$ cat config.mk
export PLATFORM = ihp-sg13g2
export DESIGN_NAME = bin_to_bcd_display
export DESIGN_NICKNAME = d
export VERILOG_FILES = /design/src/rtl/bin_to_bcd_display.sv
export SDC_FILE = /design/constraint.sdc
export NUM_CORES = 1
export LEC_CHECK = 0
export ABC_AREA = 1
export BUFFER_PORTS_ARGS = -buffer_cell sg13g2_buf_2
export CELL_PAD_IN_SITES_DETAIL_PLACEMENT = 2
export CELL_PAD_IN_SITES_GLOBAL_PLACEMENT = 2
export CORE_AREA = 24 24 186 189
export CTS_BUF_LIST = sg13g2_buf_4
export CTS_CLUSTER_SIZE = 7
export DETAILED_ROUTE_END_ITERATION = 8
export DIE_AREA = 0 0 210 213
export PLACE_DENSITY = 0.67
export SLEW_MARGIN = 0
export SYNTH_ARGS = -nofsm -noshare
export SYNTH_HDL_FRONTEND = slang
export SYNTH_SLANG_ARGS = --single-unit
export TNS_END_PERCENT = 50
$ cat constraint.sdc
create_clock -name clk -period 1.2 [get_ports clk]
set_input_delay 0.18 -clock clk [delete_from_list [all_inputs] [get_ports clk]]
set_output_delay 0.18 -clock clk [all_outputs]
set_load 0.02 [all_outputs]
$ cat src/rtl/bin_to_bcd_display.sv
// Serial double-dabble binary-to-BCD converter driving a
// multiplexed common-anode 7-segment panel with blanking and overflow dash.
module bin_to_bcd_display #(
    parameter int WIDTH       = 10,
    parameter int DIGITS      = 4,
    parameter int REFRESH_DIV = 50000,
    parameter int BLANK_LZ    = 1
) (
    input  logic                clk,
    input  logic                rst_n,
    input  logic [WIDTH-1:0]    bin,
    input  logic                load,
    output logic                busy,
    output logic                done,
    output logic [4*DIGITS-1:0] bcd,
    output logic                overflow,
    output logic [6:0]          seg,
    output logic [DIGITS-1:0]   an
);
    localparam int BW = 4 * DIGITS;
    localparam int CW = $clog2(WIDTH + 1);
    localparam int RW = $clog2(REFRESH_DIV);
    localparam int IW = (DIGITS > 1) ? $clog2(DIGITS) : 1;

    function automatic logic [63:0] pow10(input int n);
        logic [63:0] p;
        p = 64'd1;
        for (int i = 0; i < n; i++) p = p * 64'd10;
        return p;
    endfunction

    localparam logic [63:0] MAXV = pow10(DIGITS) - 64'd1;

    function automatic logic [6:0] seg7(input logic [3:0] n);
        case (n)
            4'd0:    return 7'b1000000;
            4'd1:    return 7'b1111001;
            4'd2:    return 7'b0100100;
            4'd3:    return 7'b0110000;
            4'd4:    return 7'b0011001;
            4'd5:    return 7'b0010010;
            4'd6:    return 7'b0000010;
            4'd7:    return 7'b1111000;
            4'd8:    return 7'b0000000;
            4'd9:    return 7'b0010000;
            default: return 7'b1111111;
        endcase
    endfunction

    typedef enum logic [1:0] {S_IDLE, S_SHIFT, S_DONE} state_t;

    state_t            state, state_n;
    logic [WIDTH-1:0]  sh, sh_n;
    logic [BW-1:0]     scr, scr_n, adj;
    logic [CW-1:0]     cnt, cnt_n;
    logic              cap, cap_n;
    logic [BW-1:0]     bcd_n;
    logic              ovf_n, done_n;

    always_comb begin
        state_n = state;
        sh_n    = sh;
        scr_n   = scr;
        cnt_n   = cnt;
        cap_n   = cap;
        bcd_n   = bcd;
        ovf_n   = overflow;
        done_n  = 1'b0;
        adj     = '0;
        for (int i = 0; i < DIGITS; i++) begin
            adj[4*i +: 4] = (scr[4*i +: 4] >= 4'd5) ?
                            scr[4*i +: 4] + 4'd3 : scr[4*i +: 4];
        end
        case (state)
            S_IDLE: begin
                if (load) begin
                    sh_n    = bin;
                    scr_n   = '0;
                    cnt_n   = CW'(WIDTH);
                    cap_n   = 64'(bin) > MAXV;
                    state_n = S_SHIFT;
                end
            end
            S_SHIFT: begin
                {scr_n, sh_n} = {adj, sh} << 1;
                cnt_n = cnt - CW'(1);
                if (cnt == CW'(1)) state_n = S_DONE;
            end
            S_DONE: begin
                bcd_n   = scr;
                ovf_n   = cap;
                done_n  = 1'b1;
                state_n = S_IDLE;
            end
            default: state_n = S_IDLE;
        endcase
    end

    always_ff @(posedge clk or negedge rst_n) begin
        if (!rst_n) begin
            state    <= S_IDLE;
            sh       <= '0;
            scr      <= '0;
            cnt      <= '0;
            cap      <= 1'b0;
            bcd      <= '0;
            overflow <= 1'b0;
            done     <= 1'b0;
        end else begin
            state    <= state_n;
            sh       <= sh_n;
            scr      <= scr_n;
            cnt      <= cnt_n;
            cap      <= cap_n;
            bcd      <= bcd_n;
            overflow <= ovf_n;
            done     <= done_n;
        end
    end

    // busy covers the done cycle so the result is visible before a restart
    assign busy = (state != S_IDLE) | done;

    logic [RW-1:0] rcnt;
    logic [IW-1:0] idx;
    logic [3:0]    nib;
    logic          blank;
    logic [6:0]    seg_n;
    logic [BW-1:0] upper;

    always_comb begin
        nib   = '0;
        blank = 1'b0;
        upper = '0;
        for (int i = 0; i < DIGITS; i++) begin
            if (idx == IW'(i)) begin
                nib   = bcd[4*i +: 4];
                upper = bcd >> (4 * i);
                blank = (BLANK_LZ != 0) && (i > 0) && (upper == '0);
            end
        end
        if (overflow)   seg_n = 7'b0111111;
        else if (blank) seg_n = 7'b1111111;
        else            seg_n = seg7(nib);
    end

    always_ff @(posedge clk or negedge rst_n) begin
        if (!rst_n) begin
            rcnt <= '0;
            idx  <= '0;
            seg  <= 7'b1111111;
            an   <= '1;
        end else begin
            if (rcnt == RW'(REFRESH_DIV - 1)) begin
                rcnt <= '0;
                idx  <= (idx == IW'(DIGITS - 1)) ? '0 : idx + IW'(1);
            end else begin
                rcnt <= rcnt + RW'(1);
            end
            seg <= seg_n;
            an  <= ~(DIGITS'(1) << idx);
        end
    end
endmodule
; After elaboration in Yosys (flattened, before gate mapping)
; Memories as Yosys holds them, arrays and structs flattened.
; Index checks and enable logic that the tools add are counted.
[op_classes]
n_eq_ne = 9
n_reduce_logical = 9
n_addsub = 7
shifts = 1
bitwise_logic = 2
magnitude_cmp = 4
n_mux = 24
[ops]
columns = cell, count
row1 = 16-bit logical NOT, 3
row2 = 16-bit two-way mux, 2
row3 = 4-bit two-way mux, 8
row4 = 16-bit one-hot mux with 2 select lines, 1
row5 = 10-bit one-hot mux with 2 select lines, 1
row6 = 16-bit by 1-bit adder with 16-bit output (second input constant), 1
row7 = 16-bit == test (second input constant), 1
row8 = 4-bit by 3-bit >= comparator with 1-bit output (second input constant), 4
row9 = 4-bit by 2-bit adder with 4-bit output (second input constant), 3
row10 = 10-bit two-way mux, 1
row11 = 4-bit one-hot mux with 2 select lines, 1
row12 = 7-bit two-way mux, 1
row13 = 2-bit == test (second input constant), 3
row14 = 2-bit two-way mux, 3
row15 = 2-bit by 1-bit == test with 1-bit output (second input constant), 2
row16 = 4-bit by 1-bit == test with 1-bit output (second input constant), 1
row17 = 2-bit logical NOT, 2
row18 = 1-bit two-way mux, 4
row19 = 2-bit inequality test (second input constant), 2
row20 = 4-bit NOT, 1
row21 = 2-bit one-hot mux with 2 select lines, 1
row22 = 2-bit AND reduction, 2
row23 = 2-bit nonzero test, 2
row24 = 1-bit by 2-bit << shifter with 4-bit output (first input constant), 1
row25 = 5 further kinds, 5
[totals]
word_cells = 67
mem_count = 1
register_bits = 78
romBits = 112
output_inout_bits = 30
input_bits = 13
[memory_table]
columns = name, words, word_bits, read_ports, rd_ports_with_merged_regs, write_ports, line
row1 = (name not given), 16, 7, 1, 0, 0, 35  ; case (n)

; Logic depth before layout (Yosys ltp)
; Gate-level depths: netlist of run 1.
; An unclocked memory read counts as a cell.
[depth]
word_depth = 7
mapped_depth = 9
ltp_nobuf = 9

; Worst setup path before layout of run 1
; Ideal clock, no wire load.
[synth_path]
path_type = reg2reg
from = register rcnt[0]
to = register rcnt[15]
t_arrival_ps = 1186
path_slack_ps = -108
stages_incl_launch_ff = 10
setup_ps = 121
t_required_ps = 1079
n_path_buf = 0
synth_period_minus_slack_ps = 1308
cell_sequence = dfrbpq_1 -> nand2_2 -> nor3_2 -> nand3_1 -> nor3_2 -> nand3_1 -> nor3_2 -> nand3_1 -> nand3_1 -> nand2_1
[synth_via]
elab_chain_cells = 2
elab_cells_between_ends = 3
classes_between = 1 x add/sub / 1 x eq/ne / 1 x mux
[synth_lines]
columns = element, line
row1 = start: declaration, 124  ; logic [RW-1:0] rcnt;
row2 = start signal: assignment, 158  ; rcnt <= rcnt + RW'(1);
row3 = 16-bit by 1-bit adder with 16-bit output or 16-bit == test (tied branches), "158, 154"
row4 = 16-bit two-way mux (*), 154  ; if (rcnt == RW'(REFRESH_DIV - 1)) begin
; Mark *: on every way between the ends. The rest lies on a longest branch, timed or not.
; A chain may end at the register's enable or synchronous reset.

; Worst setup path in the final report of run 1
[layout_path]
from = register rcnt[2]
to = register rcnt[15]
; Same word-level chain as after synthesis.

==> reports/results.txt, run 1 <==
The flow ran to the end, but the final reports show violations. The checks that failed: fanout limit, setup timing. The worst setup path is of the flop to flop kind. The number of buffers created by CTS came out at 17.

The final setup violation count was 5; the maximum number of pins on one net before global-route repair was 17. In the final routing, the length of wire on Metal2 measures 7.91 mm. After detailed routing, the average wire length per cell comes to 27.4 um. Total overflow reported by the global router: 0. Summed over all cells, the static leakage comes to 1190 nW. The fraction of synthesized cell area in xor and xnor cells was 2.49%; the width of the chip was 210 um.

Counting every instance in the synthesized netlist gives 396. Of all cell types, the one taking the most synthesized area is sg13g2_dfrbpq_1. The worst register-to-register path ends at rcnt[15]. The startpoint identified for the worst register-to-register timing path is rcnt[2].

After synthesis the netlist holds a flip-flop and latch count of 78. Power spread over the standard cell area amounts to 1140 nW/um^2. Counting the fill cells in the layout gives 1879.

Number of max-fanout violations in the final report: 1. Clock latency on the worst-skew pair, taken at its later pin, is 0.30 ns. The uppermost layer routed is Metal4. Summing the areas of all compound-gate instances in the mapped netlist gives 12.7% of the synthesized area. Wire segments on Metal4 add up to 202 um in the final route. The portion of synthesized area spent on multiplexers is 0%. The routed design has 13.9 mm of wire. The HPWL after detailed placement is 10.6 mm. Synthesis produced a netlist with a net count of 409. The maximum resistive drop on vdd came out at 0.0185 V.

Most used standard cell by instance count after synthesis: sg13g2_dfrbpq_1. The final non-filler cell total was 507; the combined global-route utilization of all metal layers was 4.25%. The final max-slew violation count was 0. The worst setup path is captured at a flop. The worst setup margin is -0.0634 ns. TritonCTS built the clock tree. Clock-pin slew was measured on the worst setup and hold paths at 0.05 ns. By count the netlist is led by sg13g2_dfrbpq_1, sg13g2_inv_1, sg13g2_nor2_1. Summing internal, switching and leakage power gives 8.54 mW.

STA classifies the critical path startpoint as a flop. Post-synthesis average cell area: 16.2 sq um. Of the total synthesized cell area, the portion taken by AND, OR, NAND and NOR gates is 18.1%. The starting utilization of the core area came out at 24.4%.

After synthesis, the largest family of logic cells by area is simple AND/OR/NAND/NOR gates. For the required time of the critical path, the log shows 1.38 ns. The tools report the worst slew slack as a fraction of its limit as 86.9%.

The tools report the weighted congestion at the end of routability-driven global placement as 0.503. After synthesis, the largest area contributor takes up 59.6% of total cell area. The first routing iteration left 92 violations.

The sink of the worst hold path is sh[0]. The worst register-to-register path has a setup slack of -0.06 ns. The number of cells on the worst hold path works out to 3. Detailed routing placed a total of 5.80 mm of wire on Metal3. After detailed routing, the number of remaining DRC violations is 0.

The distinct cell type count after synthesis is 22, and the number of rows created at floorplan is 43. The run gives 21.6 mm as the first-pass GRT wire length. The tools report the maximum clock rate as 791 MHz. At the end of the flow, the number of nets in the layout was 520. In the synthesized netlist the dominant register cell turns out to be sg13g2_dfrbpq_1.

Between clock sinks in the finished design, the worst skew comes to 0.00855 ns. The tools report the via count of the first global-routing pass as 3352. Worst-path maximum fanout: 4.

For this floorplan the total number of well-tap instances is 0. The area of the mapped netlist is 6410 sq um. The remaining antenna violation count came out at 0. Sorting the synthesized cells by area gives the leading types as sg13g2_dfrbpq_1, sg13g2_nor2_1, sg13g2_inv_1, sg13g2_a21oi_1, sg13g2_nand2_1. The run gives 2952 as the total number of vias. The worst hold margin was 0.0567 ns. Library cell used as clock root buffer: sg13g2_buf_4. The via density per instance works out to 5.82.

For the initial antenna violation count, the log shows 0. The level count of the clock H-tree is 4. Summing the sequential cell areas from Yosys gives 59.6% of the chip area.

The run gives 0 as the number of hold-slack violations in the final timing report. In this run the worst hold path is classified as input pin to flop. In this run the standard cell core region covers 26300 sq um. The number of inserted diodes is 0, and the number of maximum-capacitance constraint violations is 0. After layout, the minimum clock period comes to 1.26 ns. Buffers placed on the I/O ports in this run total 41.

The tools report the number of synthesis warnings as 1. The clock net in this run drives a total of 78 sinks. The die covers 44700 sq um. The post-route netlist has 18.3% of its cells at a drive strength greater than 1.

Setup repair after global routing could not meet its margin everywhere. Compared with the post-synthesis result, the final layout area differs by 17.2%. The worst hold path begins at bin[0].

The portion of the clock cycle consumed by the worst path in the final layout is 105%, and the arrival time at the worst endpoint is 1.44 ns. Including well taps, the total number of placed cells is 476. Counting cells, the worst reg-to-reg path comes to 9. The run gives 28.5% as the share of the core filled with cells.

At the pin with the least slew margin, the transition time is 0.329 ns. 43 I/O pins were placed. The first TritonRoute pass finished after 4 iterations. The die outline height was 213 um; the clock tree buffer depth was 2.
cells in the final DEF (no fill, tap or decap), drive strengths merged:
cell    count
nor2b       4
nand3      11
nand3b      3
nor4        4
nand4       1
and3        3
nor3       14
nor2       52
o21ai      31
xnor2       7
a22oi      17
dfrbpq     78
and2        2
nand2b      2
nand2      45
xor2        4
buf       119
a21oi      38
tielo       1
inv        71
logic make-up after synthesis:
group                  Yosys count
AND/OR/NAND/NOR                141
XOR/XNOR                        11
flip-flops                      78
buffers and inverters           79
other                            1
AO/OA/AOI/OAI                   86
through the flow:
step	area (sq um)	worst slack (ns)	setup TNS [ns]
4_1_cts	7400	-0.0516	-0.0989
6_report	7510	-0.0634	-0.138
2_1_floorplan	6410	-0.108	-0.219
3_3_place_gp	7080	0.0440	0
5_1_grt	7510	-0.175	-0.916
3_5_place_dp	7080	-0.0545	-0.213
final cells by class:
class	instances	area [sq um]	share of cell area (%)
clock buffers	17	247	3.29
clock inverters	2	10.9	0.145
inverters	69	386	5.15
multi-input cells	238	2190	29.2
flip-flops and latches	78	3830	51.0
tie cells	1	7.26	0.0967
repair buffers	102	838	11.2
registers in the layout, summed over array words and instances, names as in the netlist:
| name | flops |
|---|---|
| done | 1 |
| cnt | 4 |
| seg | 7 |
| rcnt | 16 |
| state | 2 |
| sh | 10 |
| scr | 16 |
| bcd | 16 |
| an | 4 |
| idx | 2 |
report_power, final:
group	switching, mW	internal (mW)
logic	1.48	0.876
clock network	0.601	0.521
registers	0.397	4.67
total	2.48	6.06
worst max path at each step:
stage,end,startpoint,depth (start not counted)
2_1_floorplan,rcnt[15],rcnt[0],9
3_3_place_gp,seg[3],idx[0],7
3_5_place_dp,rcnt[15],rcnt[2],9
4_1_cts,rcnt[15],rcnt[1],9
5_1_grt,rcnt[15],rcnt[2],9
6_report,rcnt[15],rcnt[2],9
repair_timing:
item	in CTS	in global routing
setup endpoints to repair	8	14
gates resized for setup	7	17
setup buffers	6	6
pin swaps	1	6
cloned	0	0
hold buffers	0	0
metal layers:
metal	GRT usage [%]	up-vias
Metal1	-	1569
Metal5	0	-
Metal3	6.63	20
Metal2	10.9	1363
Metal4	0	0
critical path: stages, from the launching register on:
cell             delay (ns)
sg13g2_dfrbpq_2        0.20
sg13g2_inv_4           0.03
sg13g2_nor3_2          0.10
sg13g2_nand3_1         0.14
sg13g2_nor3_2          0.12
sg13g2_nand3_1         0.13
sg13g2_nor3_2          0.14
sg13g2_nand3_1         0.16
sg13g2_nand3_1         0.07
sg13g2_nand2_1         0.05
No activity file was read; power rests on OpenSTA's default activity.
==> run 2: changes to the inputs <==
--- a/config.mk
+++ b/config.mk
@@ -5,16 +5,16 @@
 export SDC_FILE = /design/constraint.sdc
 export NUM_CORES = 1
 export LEC_CHECK = 0
-export ABC_AREA = 1
 export BUFFER_PORTS_ARGS = -buffer_cell sg13g2_buf_2
+export CAP_MARGIN = 15
 export CELL_PAD_IN_SITES_DETAIL_PLACEMENT = 2
 export CELL_PAD_IN_SITES_GLOBAL_PLACEMENT = 2
-export CORE_AREA = 24 24 186 189
+export CORE_AREA = 24 24 190 193
 export CTS_BUF_LIST = sg13g2_buf_4
 export CTS_CLUSTER_SIZE = 7
 export DETAILED_ROUTE_END_ITERATION = 8
-export DIE_AREA = 0 0 210 213
-export PLACE_DENSITY = 0.67
+export DIE_AREA = 0 0 214 217
+export PLACE_DENSITY = 0.64
 export SLEW_MARGIN = 0
 export SYNTH_ARGS = -nofsm -noshare
 export SYNTH_HDL_FRONTEND = slang
==> reports/results.txt, run 2 <==
Largest area contributor in the netlist: sg13g2_dfrbpq_1. A synthesized cell averages 19.6 sq um. The placed instances occupy a cell area of 7260 sq um. Entering global routing, the biggest net connects 17 pins. STA classifies the critical path startpoint as a flop. Measured against its own limit, the worst slew margin works out to 90.7%. The residual DRC count is 0, and the total nets after synthesis is 357.

Along the worst path, the maximum fanout reaches 4. IR analysis of the VDD net gives a maximum drop of 0.00861 V. After synthesis the netlist holds a flip-flop and latch count of 78. In this run the number of H-tree levels came out at 4. Metal2 is the most crowded layer. The area of the core region came out at 27500 sq um. With fillers left out, the area of the finished cells amounts to 7560 sq um. The tools report the distinct cell type count after synthesis as 36. The die is 214 um wide. The number of cells on the worst reg-to-reg path is 6.

Once detailed placement completed, the half-perimeter wirelength came to 9.86 mm. The quantity of hold-fixing buffers added after cts was 0; the portion of synthesized cell area occupied by the leading cell type was 56.6%. STA classifies the critical path endpoint as a flop. The number of buffers created by CTS was 17.

For the initial antenna violation count, the log shows 0. The initialized floorplan defines 44 standard-cell rows. The tools report the cell count after synthesis as 344. The run finished, with violations left. Setup slack on the worst reg-to-reg path comes out at 0.05 ns. The tools report the remaining antenna violation count as 0.

The post-route netlist has 19.7% of its cells at a drive strength greater than 1. The first detailed-routing pass ran for 4 iterations. The most critical setup path has its startpoint at rcnt[1]. The number of inserted diodes is 0, and the die outline height is 217 um. Clock skew on the completed layout was measured at 0.00437 ns. The logs give 78 for the number of sinks driven by the clock tree and 1.32 ns for the arrival time at the worst endpoint. The portion of the clock cycle consumed by the worst path in the final layout works out to 95.8%.

The post-synthesis sequential area ratio is 56.6%. The run gives 130 as the number of violations reported at the end of detailed-routing iteration 0. In this run the cell area of the synthesized design comes to 6750 sq um. In this run the deepest clock path goes through 2 buffers. After clock tree synthesis, the clock-pin slew on the worst setup and hold paths is 0.04 ns. The most common cell in the synthesized netlist is sg13g2_dfrbpq_1. For this run, global-route usage on Metal4 was measured as 0%. The largest registers in the layout are bcd (16), rcnt (16), scr (16). The required time of the critical path was 1.37 ns; the static power due to leakage was 1270 nW.

The final route contains 2690 vias. The worst register-to-register path begins at rcnt[1]. Critical register-to-register path endpoint: rcnt[14]. The total negative slack came out at 0 ns. The total overflow reported by the global router is 0, and the global-route Metal3 utilization is 6.26%.

After detailed routing, the average wire length per cell comes to 30.0 um. The most critical setup path has its endpoint at rcnt[14]. The area of the die is 46400 sq um. TritonCTS built the clock tree. The tools report the number of synthesis warnings as 1.

The path class of the lowest-slack min-delay path was input pin to flop. The count of buffers added on input and output ports is 41. Leaving out fill and tap cells, the most frequent cell in the layout is sg13g2_dfrbpq_1.

The critical path in this run is classified as flop to flop. The most used flip-flop cell after synthesis is sg13g2_dfrbpq_1. Final setup violation count: 0. The root buffer cell chosen for the clock tree is sg13g2_buf_4. The library cells used most frequently in the layout, excluding fill and tap cells, are sg13g2_dfrbpq_1, sg13g2_buf_2, sg13g2_inv_1. The flow inserted 0 tap cells. For this run, the post-layout net count is 445. Timing would allow up to 870 MHz. The logs give 0 for the number of hold-slack violations in the final timing report and 9.37% for the Metal2 track demand over resource. Ranked by instance count, the synthesized netlist is headed by sg13g2_dfrbpq_1, sg13g2_inv_1, sg13g2_mux2_1. The via density per instance was 6.23; the number of max-fanout violations in the final report was 1. At the pin with the least slew margin, the transition time is 0.233 ns.

The ratio of total power to cell area is 1050 nW/um^2. Across every metal layer, demand over resource in global routing totals 3.83%. The checks that failed: fanout limit. The total I/O pin count is 43.

Summed over all layers, the routed wires come to 13.0 mm. The final max-slew violation count was 0. The tools report the clock insertion delay at the later pin of the skew report as 0.29 ns.

Across the run, the number of max-cap violations was 0. The first global-routing pass estimated 20.4 mm of wire. The post-layout minimum cycle time is 1.15 ns, and the growth of design area from synthesis to finish is 12.0%.

The initial utilization of the core area, before any placement, comes to 24.5%. At the end of routability-driven placement, the weighted congestion stood at 0.510. Yosys attributes the largest share of cell area to sg13g2_dfrbpq_1, sg13g2_mux2_1, sg13g2_o21ai_1, sg13g2_xnor2_1, sg13g2_nor2_1. The via count of the first global-routing pass came out at 2977.
==> run 2: cell types whose count changed in the layout (fill, tap and decap cells not counted), sizes merged, moves of 20 or more <==
cell	before	now
a21oi	38	11
buf	119	99
nor2	52	27
inv	71	37
mux2	0	34
nand2	45	22
==> run 2: routing by layer <==
| metal | vias up | wire, um |
|---|---|---|
| Metal4 | 0 | 70 |
| Metal2 | 1246 | 7250 |
| Metal1 | 1425 | - |
| Metal3 | 19 | 5650 |
| Metal5 | - | 0 |
==> run 2: worst min-delay path by stage <==
stage,start,to,slack (ns),cells past startpoint
after floorplan,rcnt[11],rcnt[11],0.27,1
after global placement,rcnt[3],rcnt[3],0.28,1
after detailed placement,rcnt[7],rcnt[7],0.29,1
after CTS,bin[0],sh[0],0.14,4
after global routing,bin[0],sh[0],0.13,4
final,bin[0],sh[0],0.15,4
==> run 2: kinds of logic after synthesis <==
group | after synthesis | synth area share [%]
AOI/OAI and AO/OA | 57 | 8.27
xor gates and xnor gates | 19 | 4.09
buffers and inverters | 48 | 5.86
DFF | 78 | 56.6
muxes | 38 | 11.4
other | 1 | 0.108
and+or+nand+nor | 103 | 13.7
==> run 2: where the power goes <==
| group | total [mW] | switching [mW] | internal (mW) |
|---|---|---|---|
| Sequential | 4.90 | 0.474 | 4.43 |
| Combinational | 1.93 | 0.985 | 0.946 |
| Clock | 1.10 | 0.581 | 0.521 |
==> run 2: area by class of cell <==
cell class / count / area, sq um
clock inverters: 2 / 10.9
clock buffers: 17 / 247
multi-input cells: 217 / 2540
inverters: 35 / 196
tie cells: 1 / 7.26
repair buffers: 82 / 735
flip-flops and latches: 78 / 3820
fillers: 1929 / 20000
==> run 2: what timing repair did <==
action	4_1_cts	5_1_grt
setup buffers	0	3
endpoints found under the setup margin	0	10
endpoints found under the hold margin	0	0
resized for setup	0	5
==> run 2: through the flow <==
stage          hold WS, ns  total power, mW  worst slack, ns  utilization, %  std cells
2_1_floorplan        0.266             6.17            0.180               -        344
3_3_place_gp         0.279             6.81           0.0894            26.4        410
3_5_place_dp         0.291             6.90           0.0349            26.4        410
4_1_cts              0.140             8.01           0.0220            27.3        429
5_1_grt              0.130             8.38          -0.0512            27.4        432
6_report             0.154             7.94           0.0503            27.4        432
==> run 2: critical path, cell delays in order (launching register included) <==
cell and delay, ns:
sg13g2_dfrbpq_1 0.18, sg13g2_buf_1 0.12, sg13g2_nand4_1 0.20, sg13g2_nor4_2 0.21
sg13g2_nand2_1 0.13, sg13g2_xnor2_1 0.13, sg13g2_nor2_1 0.06
==> run 3: changes to the inputs <==
--- a/config.mk
+++ b/config.mk
@@ -14,8 +14,8 @@
 export CTS_CLUSTER_SIZE = 7
 export DETAILED_ROUTE_END_ITERATION = 8
 export DIE_AREA = 0 0 214 217
+export GPL_ROUTABILITY_DRIVEN = 0
 export PLACE_DENSITY = 0.64
-export SLEW_MARGIN = 0
 export SYNTH_ARGS = -nofsm -noshare
 export SYNTH_HDL_FRONTEND = slang
 export SYNTH_SLANG_ARGS = --single-unit
==> constraint.sdc (replaced) <==
create_clock -name clk -period 1 [get_ports clk]
set_input_delay 0.15 -clock clk [delete_from_list [all_inputs] [get_ports clk]]
set_output_delay 0.15 -clock clk [all_outputs]
set_load 0.02 [all_outputs]
==> reports/results.txt, run 3 (same netlist as run 2, synthesis figures left out) <==
After detailed routing, the average wire length per cell comes to 28.2 um. The category of the worst setup path capture point was a flop. In the layout the commonest cells are sg13g2_dfrbpq_1, sg13g2_buf_2, sg13g2_buf_1. For this run, the detailed router's first-pass iteration total came to 4. Clock skew on the completed layout was measured at 0.0108 ns.

Path class of the lowest-slack min-delay path: input pin to async pin. The library cell used as clock root buffer is sg13g2_buf_4. The clock insertion delay at the later pin of the skew report was 0.29 ns; the number of buffers created by CTS was 17.

For this run, design rule violations remaining after detail routing come to 0. The tools report the level count of the clock H-tree as 4. The tools report the total chip power as 10.0 mW. TritonCTS built the clock tree. Of all nets on the critical path, the largest fanout is 6.

The tree built by TritonCTS fans out to 78 sinks. The run gives 0 as the total number of tap cells. The number of maximum-capacitance constraint violations is 0, and the number of max-fanout violations in the final report is 1. Count of placed standard cells including taps: 442. The width of the chip was 214 um; the growth of design area from synthesis to finish was 20.9%. Setup repair after global routing could not meet its margin everywhere.

The first global-routing pass estimated 21.5 mm of wire. The tools report the area of the core region as 27500 sq um. Counting the fill cells in the layout gives 1911. The number of violations reported at the end of detailed-routing iteration 0 came out at 128.

The logs give 115 um for the wire length on Metal4 and 0.133 ns for the worst hold margin. The repair_antennas step left the layout with diodes totalling 0. The final reports fail on fanout limit, setup timing. For the routed length on Metal2, the log shows 7.74 mm. The analysis attributes to cell leakage a power of 1240 nW. The run gives 3201 as the via count of the first global-routing pass. Final non-filler cell total: 486. The type of origin of the critical path was a flop.

Wire segments on Metal3 add up to 5.86 mm in the final route. The leading cell type in the layout, fill and taps excluded was sg13g2_dfrbpq_1. Based on the critical path, the design can be clocked at up to 951 MHz. The fraction of final layout cells with drive strength greater than 1 was 25.7%; the worst setup slack after placement was -0.0484 ns. The storage element area is 3840 sq um. VDD sags by at most 0.00984 V. Count of input and output buffers: 41. For the pin with the worst max-slew slack, the measured transition is 0.233 ns. Dividing the final minimum period by the clock period gives 105%.

Row generation in the floorplan step produced 44 rows. The number of hold-slack violations in the final timing report was 0; the die outline height was 217 um. The longest clock path from root to sink contains 2 buffers.

At the worst endpoint, the required time is 1.15 ns. After global routing the overflow that remains totals 0. The logs give 24.5% for the starting utilization of the core area and -0.189 ns for the total negative slack. Setup violations remaining at the end of the flow were counted as 6. STA puts the critical path data arrival time at 1.20 ns. The start-to-end type of the worst setup path is flop to flop. The largest registers in the layout are bcd (16), rcnt (16), scr (16). Pin placement for this block handled 43 I/O pins. Area of the die: 46400 sq um. Summed over all layers, the routed wires come to 13.7 mm. The flow ran to the end, but the final reports show violations. After clock tree synthesis, the clock-pin slew on the worst setup and hold paths is 0.05 ns. At the end of the flow, the number of nets in the layout was 487. For the worst slew slack as a fraction of its limit, the log shows 90.7%. For the worst setup margin, the log shows -0.0516 ns. Summing all multi-input logic gate instances after layout gives 2590 sq um. The total number of vias was 2890; the final max-slew violation count was 0. For the remaining antenna violation count, the log shows 0. The maximum number of pins on one net before global-route repair came out at 17. The combined global-route utilization of all metal layers came out at 4.03%. The estimated wirelength of the detail-placed design came out at 10.5 mm. Using the TritonRoute via totals, the vias-per-cell ratio works out to 5.95. The ratio of total power to cell area was 1230 nW/um^2; the post-layout minimum cycle time was 1.05 ns. The initial antenna violation count was 0.
[run 3: cell count changes in the layout (fill, tap and decap cells not counted), sizes merged]
cell  delta
inv     +12
buf     +42
[run 3: layer usage]
metal / track usage, % / share of wire, %
Metal3: 6.47 / 43
Metal5: 0 / 0
Metal2: 10.0 / 56
Metal4: 0 / 0.84
[run 3: critical path: stages (launching register included)]
cell,delay (ns)
sg13g2_dfrbpq_2,0.25
sg13g2_mux4_1,0.32
sg13g2_buf_8,0.11
sg13g2_nand2_2,0.03
sg13g2_buf_2,0.07
sg13g2_a21oi_2,0.06
sg13g2_nor4_2,0.08
[run 3: final cells by class]
type / instances / area share [%]
sequential: 78 / 47.1
tie: 1 / 0.0889
multi-input combinational: 217 / 31.7
clock inverter: 14 / 0.934
clock buffer: 17 / 3.02
timing repair buffer: 124 / 14.7
inverter: 35 / 2.40
[run 3: metrics by stage]
| step | instance area (sq um) | util, % |
|---|---|---|
| after floorplan | 6750 | - |
| after global placement | 7570 | 27.5 |
| after detailed placement | 7570 | 27.5 |
| after CTS | 7970 | 28.9 |
| after global routing | 8160 | 29.6 |
| final | 8160 | 29.6 |
[run 3: final timing paths]
path,cells past startpoint,slack [ns],end,start
setup / recovery,6,-0.05,seg[3],idx[0]
hold / removal,1,0.13,bcd[5],rst_n
setup reg to reg,6,-0.05,seg[3],idx[0]
hold reg to reg,1,0.29,rcnt[11],rcnt[11]
max in group asynchronous,2,0.56,bcd[1],rst_n
min in group clk,4,0.13,sh[0],bin[0]
[run 3: repair_timing]
item | in CTS | in global routing
hold buffers | 0 | 0
setup buffers | 6 | 7
gates resized for setup | 8 | 33
pin swaps | 4 | 18
endpoints found under the setup margin | 10 | 43
[run 3: where the power goes]
| part | total [mW] | internal [mW] | switching [mW] |
|---|---|---|---|
| Combinational | 2.78 | 1.40 | 1.39 |
| Sequential | 5.84 | 5.32 | 0.520 |
| Clock | 1.42 | 0.662 | 0.756 |
